<file path="config.mk">
export PLATFORM = ihp-sg13g2
export DESIGN_NAME = serial_adder_host
export DESIGN_NICKNAME = d
export VERILOG_FILES = /design/src/rtl/serial_adder_host.sv
export SDC_FILE = /design/constraint.sdc
export NUM_CORES = 1
export LEC_CHECK = 0
export BUFFER_PORTS_ARGS = -buffer_cell sg13g2_buf_2
export CORE_AREA = 24 24 87 90
export CTS_CLUSTER_DIAMETER = 30
export CTS_CLUSTER_SIZE = 4
export DETAILED_ROUTE_END_ITERATION = 10
export DIE_AREA = 0 0 111 114
export GPL_TIMING_DRIVEN = 0
export PLACE_DENSITY_LB_ADDON = 0.1
export SYNTH_ARGS = -nofsm -noshare
export SYNTH_HDL_FRONTEND = slang
export SYNTH_SLANG_ARGS = --single-unit
</file>
<file path="constraint.sdc">
create_clock -name clk -period 1.5 [get_ports clk]
set_clock_uncertainty 0.05 [all_clocks]
set_input_delay 0.3 -clock clk [delete_from_list [all_inputs] [get_ports clk]]
set_output_delay 0.3 -clock clk [all_outputs]
set_load 0.01 [all_outputs]
</file>
<file path="src/rtl/serial_adder_host.sv">
// Word-level host for an LSB-first Mealy serial adder: accepts parallel operands,
// clears the adder carry, streams operand bits out and reassembles the sum.
module serial_adder_host #(
    parameter int WIDTH = 4
) (
    input  logic             clk,
    input  logic             rst_n,
    input  logic             in_valid,
    output logic             in_ready,
    input  logic [WIDTH-1:0] in_a,
    input  logic [WIDTH-1:0] in_b,
    output logic             sa_rst,
    output logic             a_bit,
    output logic             b_bit,
    input  logic             sum,
    output logic             out_valid,
    input  logic             out_ready,
    output logic [WIDTH-1:0] out_sum,
    output logic             out_carry
);

    localparam int CNT_W = (WIDTH > 1) ? $clog2(WIDTH) : 1;

    typedef enum logic [2:0] {
        IDLE,
        CLR,
        SHIFT,
        FIN,
        DONE
    } state_t;

    state_t           state;
    state_t           state_nxt;
    logic [CNT_W-1:0] count;
    logic [WIDTH-1:0] a_sh;
    logic [WIDTH-1:0] b_sh;
    logic [WIDTH-1:0] sum_sh;
    logic             accept;
    logic             last;

    assign accept = in_valid && (state == IDLE);
    assign last   = (count == CNT_W'(WIDTH - 1));

    always_ff @(posedge clk or negedge rst_n) begin
        if (!rst_n) begin
            state <= IDLE;
        end else begin
            state <= state_nxt;
        end
    end

    // sa_rst also follows rst_n directly so the adder is cleared while the host is held in reset
    always_comb begin
        state_nxt = state;
        in_ready  = 1'b0;
        sa_rst    = !rst_n;
        case (state)
            IDLE: begin
                in_ready = 1'b1;
                if (in_valid) state_nxt = CLR;
            end
            CLR: begin
                sa_rst    = 1'b1;
                state_nxt = SHIFT;
            end
            SHIFT: begin
                if (last) state_nxt = FIN;
            end
            FIN: begin
                state_nxt = DONE;
            end
            DONE: begin
                if (out_ready) state_nxt = IDLE;
            end
            default: begin
                state_nxt = IDLE;
            end
        endcase
    end

    // a_bit/b_bit are preloaded on the CLR edge so each SHIFT cycle presents its bit from a register
    always_ff @(posedge clk or negedge rst_n) begin
        if (!rst_n) begin
            count     <= '0;
            a_bit     <= 1'b0;
            b_bit     <= 1'b0;
            out_valid <= 1'b0;
            out_sum   <= '0;
            out_carry <= 1'b0;
        end else begin
            case (state)
                CLR: begin
                    count <= '0;
                    a_bit <= a_sh[0];
                    b_bit <= b_sh[0];
                end
                SHIFT: begin
                    count <= count + CNT_W'(1);
                    a_bit <= last ? 1'b0 : a_sh[0];
                    b_bit <= last ? 1'b0 : b_sh[0];
                end
                FIN: begin
                    out_sum   <= sum_sh;
                    out_carry <= sum;
                    out_valid <= 1'b1;
                end
                DONE: begin
                    if (out_ready) out_valid <= 1'b0;
                end
                default: begin
                end
            endcase
        end
    end

    always_ff @(posedge clk) begin
        if (accept) begin
            a_sh   <= in_a;
            b_sh   <= in_b;
            sum_sh <= '0;
        end else if (state == CLR || state == SHIFT) begin
            a_sh <= a_sh >> 1;
            b_sh <= b_sh >> 1;
        end
        if (state == SHIFT) begin
            sum_sh <= {sum, sum_sh[WIDTH-1:1]};
        end
    end

endmodule

</file>
==> impl_metrics.ini, run 1 <==
[place]
post-place-cells = 167
io_buffers = 22
place_ws_ns = 0.1573
gp_congestion = 0.4982
dp_hpwl_um = 3171

[critical_path]
cp.required_ns = 1.15
path_class = reg -> out
start_kind = flop
reg2reg_to = a_sh[3]
end_kind = primary output
r2r_cells = 6
r2r_slack_ns = 0.19
worstReg2RegStart = state[0]
cp.arrival_ns = 1.05
cp_max_fo = 8

[power]
leakage_nw = 87.03
power_density_nw_per_um2 = 1048
peakVddDrop_v = 0.01320

[drt]
drt-pass1-iter-count = 4
wl_metal3_um = 1652
drc = 0
dr_total_vias = 1046
ant_nets = 0
drt-initial-drc-count = 60
wl_um = 4106
wl_per_cell_um = 23.46
routed_via_density = 5.977
wl_metal2_um = 2338
wl_metal4_um = 114

[outcome]
run_status = completed

[die]
dieArea_um2 = 12650
dieWidth_um = 111
taps = 0
ios = 23
core_area_um2 = 3803
dieHeight_um = 114
start_util_pct = 58.73
rows = 16

[global_routing]
antenna_found_initial = 0
grtUsageTotal_pct = 4.930
grt-ovfl-total = 0
grt_pass1_wl_um = 6681
grt_pass1_vias = 1086
grt_max_degree = 9

[sta]
rsz0062_at_grt = true
max_slew_margin_pct = 87.46
drv_slew = 0
finalHoldViolations = 0
fmax_ghz = 0.7159
setup_ws_ns = 0.1032
drv_fanout = 0
fin_crit_sh_pct = 93.12
finalCriticalPeriod_ns = 1.397
setup_viol = 0
worst_pin_slew_ns = 0.3144

[final_layout]
layout_commonest_cell = buf_2
post_route_cells_drive_above_1_share_pct = 21.71
area_growth_pct = 19.42
layout_common_cells = buf_2 (30), o21ai_1 (24), dfrbpq_1 (24), a22oi_1 (14)
diodes = 0
final_nets = 187
final_cell_count_no_fill = 175

[synthesis]
synth_seq_cells = 25
syn_inst = 125
yosysSeqAreaShare_pct = 54.85
syn_avg_cell_area_um2 = 17.87
synth_area_um2 = 2234
yosysWarningCount = 1
synth_cell_types = 24

[hold_path]
hp-class = in -> reg
min_from = in_a[0]
hold_depth = 3
worstHoldEndpoint = a_sh[0]

[clock_network]
cts_resized = 3
cts_made_buffers = 5
ctsHoldBuffers = 0
cts_tree = done
cts_buffer_depth = 2
h-tree-depth = 2
clk_latency_ns = 0.21
postCtsSetupRepairBufs = 0
cts_sinks = 25
ctsRootBufferMaster = buf_2
path_clk_slew_ns = 0.07

[run]
cap_viol_max_count = 0
-- final cells by class --
type / count / area [um2]
inverter: 9 / 48.99
clock inverter: 3 / 16.33
buffer: 8 / 114.3
multi-input combinational: 82 / 845.5
tie: 12 / 87.09
timing repair buffer: 31 / 283.0
sequential: 25 / 1227
clock buffer: 5 / 45.36
fill: 181 / 1136
-- routing by layer --
metal	share of wire (%)	track usage, %
Metal3	40	7.104
Metal2	57	13.50
Metal5	0	0
Metal4	2.8	0
-- registers in the layout, summed over array words and instances, names as in the netlist --
register,flops
a_bit,1
a_sh,4
b_bit,1
b_sh,4
count,2
out_carry,1
out_sum,4
out_valid,1
state,3
sum_sh,4
-- how the worst max path moves through the flow --
stage	start	to	slack [ns]	cells past startpoint
after floorplan	state[2]	in_ready	0.48	3
after global placement	state[2]	in_ready	0.31	4
after detailed placement	state[2]	in_ready	0.16	6
after CTS	state[2]	in_ready	0.0005	6
after global routing	state[1]	sa_rst	-0.006	6
final	state[1]	sa_rst	0.10	6
-- worst max-delay path, stage by stage, from the launching register on --
cell      delay (ns)
dfrbpq_1        0.21
buf_8           0.07
buf_2           0.11
buf_1           0.12
buf_2           0.14
o21ai_1         0.09
buf_2           0.10
-- stage by stage --
step,setup TNS [ns],hold slack (ns),total power [W],area (um2),util [%]
2_1_floorplan,0,0.2268,0.002214,2313,-
3_3_place_gp,0,0.2377,0.002479,2513,66.08
3_5_place_dp,0,0.2436,0.002558,2578,67.80
4_1_cts,0,0.1925,0.002771,2645,69.56
5_1_grt,-0.006030,0.1774,0.002979,2667,70.13
6_report,0,0.1980,0.002796,2667,70.13
-- cell usage after synthesis --
library cell  instances  area (um2)
a21oi_1               2       18.14
a22oi_1              14       151.9
and2_1                3       27.22
buf_1                 5       36.29
buf_16                1       45.36
buf_2                 1       9.072
buf_8                 1       23.59
dfrbpq_1             25        1225
inv_1                 9       48.99
mux2_1                6       108.9
nand2_1               1       7.258
nand2b_1              2       18.14
nand3_1              11       99.79
nand3b_1              1       12.70
nand4_1               2       21.77
nor2_1                3       21.77
nor2_2                2       21.77
nor2b_1               7       63.50
nor3_1                1       9.072
o21ai_1              24       217.7
or2_1                 1       9.072
tiehi                 1       7.258
xnor2_1               1       14.52
xor2_1                1       14.52
-- where the power goes --
part	total [W]	switching, W	internal, W
clock	0.000213	0.000140	0.0000729
combinational	0.00114	0.000625	0.000513
sequential	0.00144	0.000109	0.00134
total	0.00280	0.000874	0.00192
-- logic make-up after synthesis --
kind of cell	Yosys count	share of synthesized area, %
xor gates and xnor gates	2	1.300
other	1	0.3250
DFF	25	54.85
and+or+nand+nor	34	13.98
buffers and inverters	17	7.313
muxes	6	4.875
AOI/OAI and AO/OA	40	17.36
Power figures use the tool's default switching activity.
==> run 2: changes to the inputs <==
--- a/config.mk
+++ b/config.mk
@@ -7,9 +7,9 @@
 export LEC_CHECK = 0
 export BUFFER_PORTS_ARGS = -buffer_cell sg13g2_buf_2
-export CORE_AREA = 24 24 87 90
+export CORE_MARGIN = 24
+export CORE_UTILIZATION = 47
 export CTS_CLUSTER_DIAMETER = 30
 export CTS_CLUSTER_SIZE = 4
 export DETAILED_ROUTE_END_ITERATION = 10
-export DIE_AREA = 0 0 111 114
 export GPL_TIMING_DRIVEN = 0
 export PLACE_DENSITY_LB_ADDON = 0.1
==> constraint.sdc (replaced) <==
create_clock -name clk -period 1.5 [get_ports clk]
set_clock_uncertainty 0.05 [all_clocks]
set_input_delay 0 -clock clk [delete_from_list [all_inputs] [get_ports clk]]
set_output_delay 0 -clock clk [all_outputs]
set_load 0.01 [all_outputs]
==> impl_metrics.ini, run 2 (synthesized netlist as in run 1, its figures left out) <==
[die]
rows = 17
start_util_pct = 50.64
dieHeight_um = 116.9
core_area_um2 = 4411
dieArea_um2 = 13670
taps = 0
ios = 23
dieWidth_um = 116.9

[clock_network]
postCtsSetupRepairBufs = 0
path_clk_slew_ns = 0.08
h-tree-depth = 2
cts_buffer_depth = 2
ctsRootBufferMaster = buf_2
cts_tree = done
cts_resized = 0
cts_made_buffers = 5
clk_latency_ns = 0.20
cts_sinks = 25
ctsHoldBuffers = 10

[drt]
drc = 0
routed_via_density = 5.611
wl_metal4_um = 76
wl_um = 4208
wl_metal3_um = 1858
wl_metal2_um = 2273
wl_per_cell_um = 22.75
drt-pass1-iter-count = 4
ant_nets = 0
drt-initial-drc-count = 58
dr_total_vias = 1038

[sta]
fin_crit_sh_pct = 85.68
drv_slew = 0
tns_ns = 0
fmax_ghz = 0.7781
setup_viol = 0
drv_fanout = 0
rsz0062_at_grt = false
hold_ws_ns = 0.03220
max_slew_margin_pct = 86.18
finalCriticalPeriod_ns = 1.285
finalHoldViolations = 0
worst_pin_slew_ns = 0.3466

[critical_path]
cp_num_buf_inv = 5
crit_chain = buf_1 -> buf_1 -> buf_1 -> buf_1 -> nor3_1 -> buf_2
end_kind = primary output
critPathMaxStageDelay_ns = 0.24
cp_max_fo = 8
slowest_stage = dfrbpq_1
critical_path.top_delay_family = buffers and inverters
start_kind = flop
cp.required_ns = 1.45
cp.arrival_ns = 1.24
cp_common_cell = buf_1
path_class = reg -> out

[place]
io_buffers = 22
gp_congestion = 0.4906
placed_area_um2 = 2578
dp_hpwl_um = 3209

[final_layout]
diodes = 0
area_growth_pct = 25.51
layout_common_cells = buf_2 (28), dfrbpq_1 (25), o21ai_1 (24), buf_1 (14), a22oi_1 (14)
final_nets = 197
stdcell_area_um2 = 2803
post_route_cells_drive_above_1_share_pct = 17.30
n_fill_cell = 236
layout_commonest_cell = buf_2

[global_routing]
antenna_found_initial = 0
grt_pass1_vias = 1079
grt_max_degree = 9
grtUsageTotal_pct = 4.449
grt_pass1_wl_um = 6732
grt-ovfl-total = 0

[run]
cap_viol_max_count = 0

[hold_path]
hp-class = in -> reg

[power]
peakVddDrop_v = 0.006602
power_density_nw_per_um2 = 987.6
leakage_nw = 115.9

[outcome]
run_status = completed
run 2: cell types whose count changed in the layout (fill, tap and decap cells not counted), sizes merged:
cell	change
dlygate4sd3	+10
run 2: worst register-to-register path, stage delays in order (launching register included):
cell and delay [ns]:
dfrbpq_1 0.23, buf_16 0.09, buf_1 0.17, xnor2_1 0.18
buf_1 0.23, nor2_2 0.10, o21ai_1 0.11
run 2: final timing paths:
path	start	depth (start not counted)	slack [ns]	endpoint
min in group asynchronous	rst_n	2	0.13	out_valid
max reg2reg	state[0]	6	0.22	a_sh[3]
max	state[2]	6	0.21	in_ready
max in group asynchronous	rst_n	2	1.20	out_carry
min	in_valid	3	0.03	state[0]
min reg2reg	b_bit	2	0.26	b_bit
run 2: per-stage QoR:
| stage | utilization (%) | power (W) | std cells | setup slack, ns |
|---|---|---|---|---|
| after floorplan | - | 0.002214 | 136 | 0.5720 |
| after global placement | 56.97 | 0.002484 | 158 | 0.3839 |
| after detailed placement | 58.45 | 0.002563 | 167 | 0.2306 |
| after CTS | 63.55 | 0.002783 | 185 | 0.2039 |
| after global routing | 63.55 | 0.002948 | 185 | 0.09882 |
| final | 63.55 | 0.002768 | 185 | 0.2148 |
run 2: report_power, final:
group          internal [W]  switching, W
clock             0.0000731      0.000140
combinational      0.000502      0.000612
sequential          0.00133      0.000108
run 2: per-layer routing:
metal	track usage, %	vias up	part of all wire, %
Metal3	7.252	15	44
Metal5	0	-	0
Metal1	-	567	-
Metal4	0	0	1.8
Metal2	10.96	456	54
run 2: cell type report:
class | instances | area, um2 | area share, %
buffer | 8 | 114.3 | 4.078
multi-input combinational | 82 | 838.3 | 29.90
tie | 12 | 87.09 | 3.107
clock inverter | 3 | 16.33 | 0.5825
inverter | 9 | 48.99 | 1.748
sequential | 25 | 1225 | 43.69
clock buffer | 5 | 45.36 | 1.618
timing repair buffer | 41 | 428.2 | 15.28
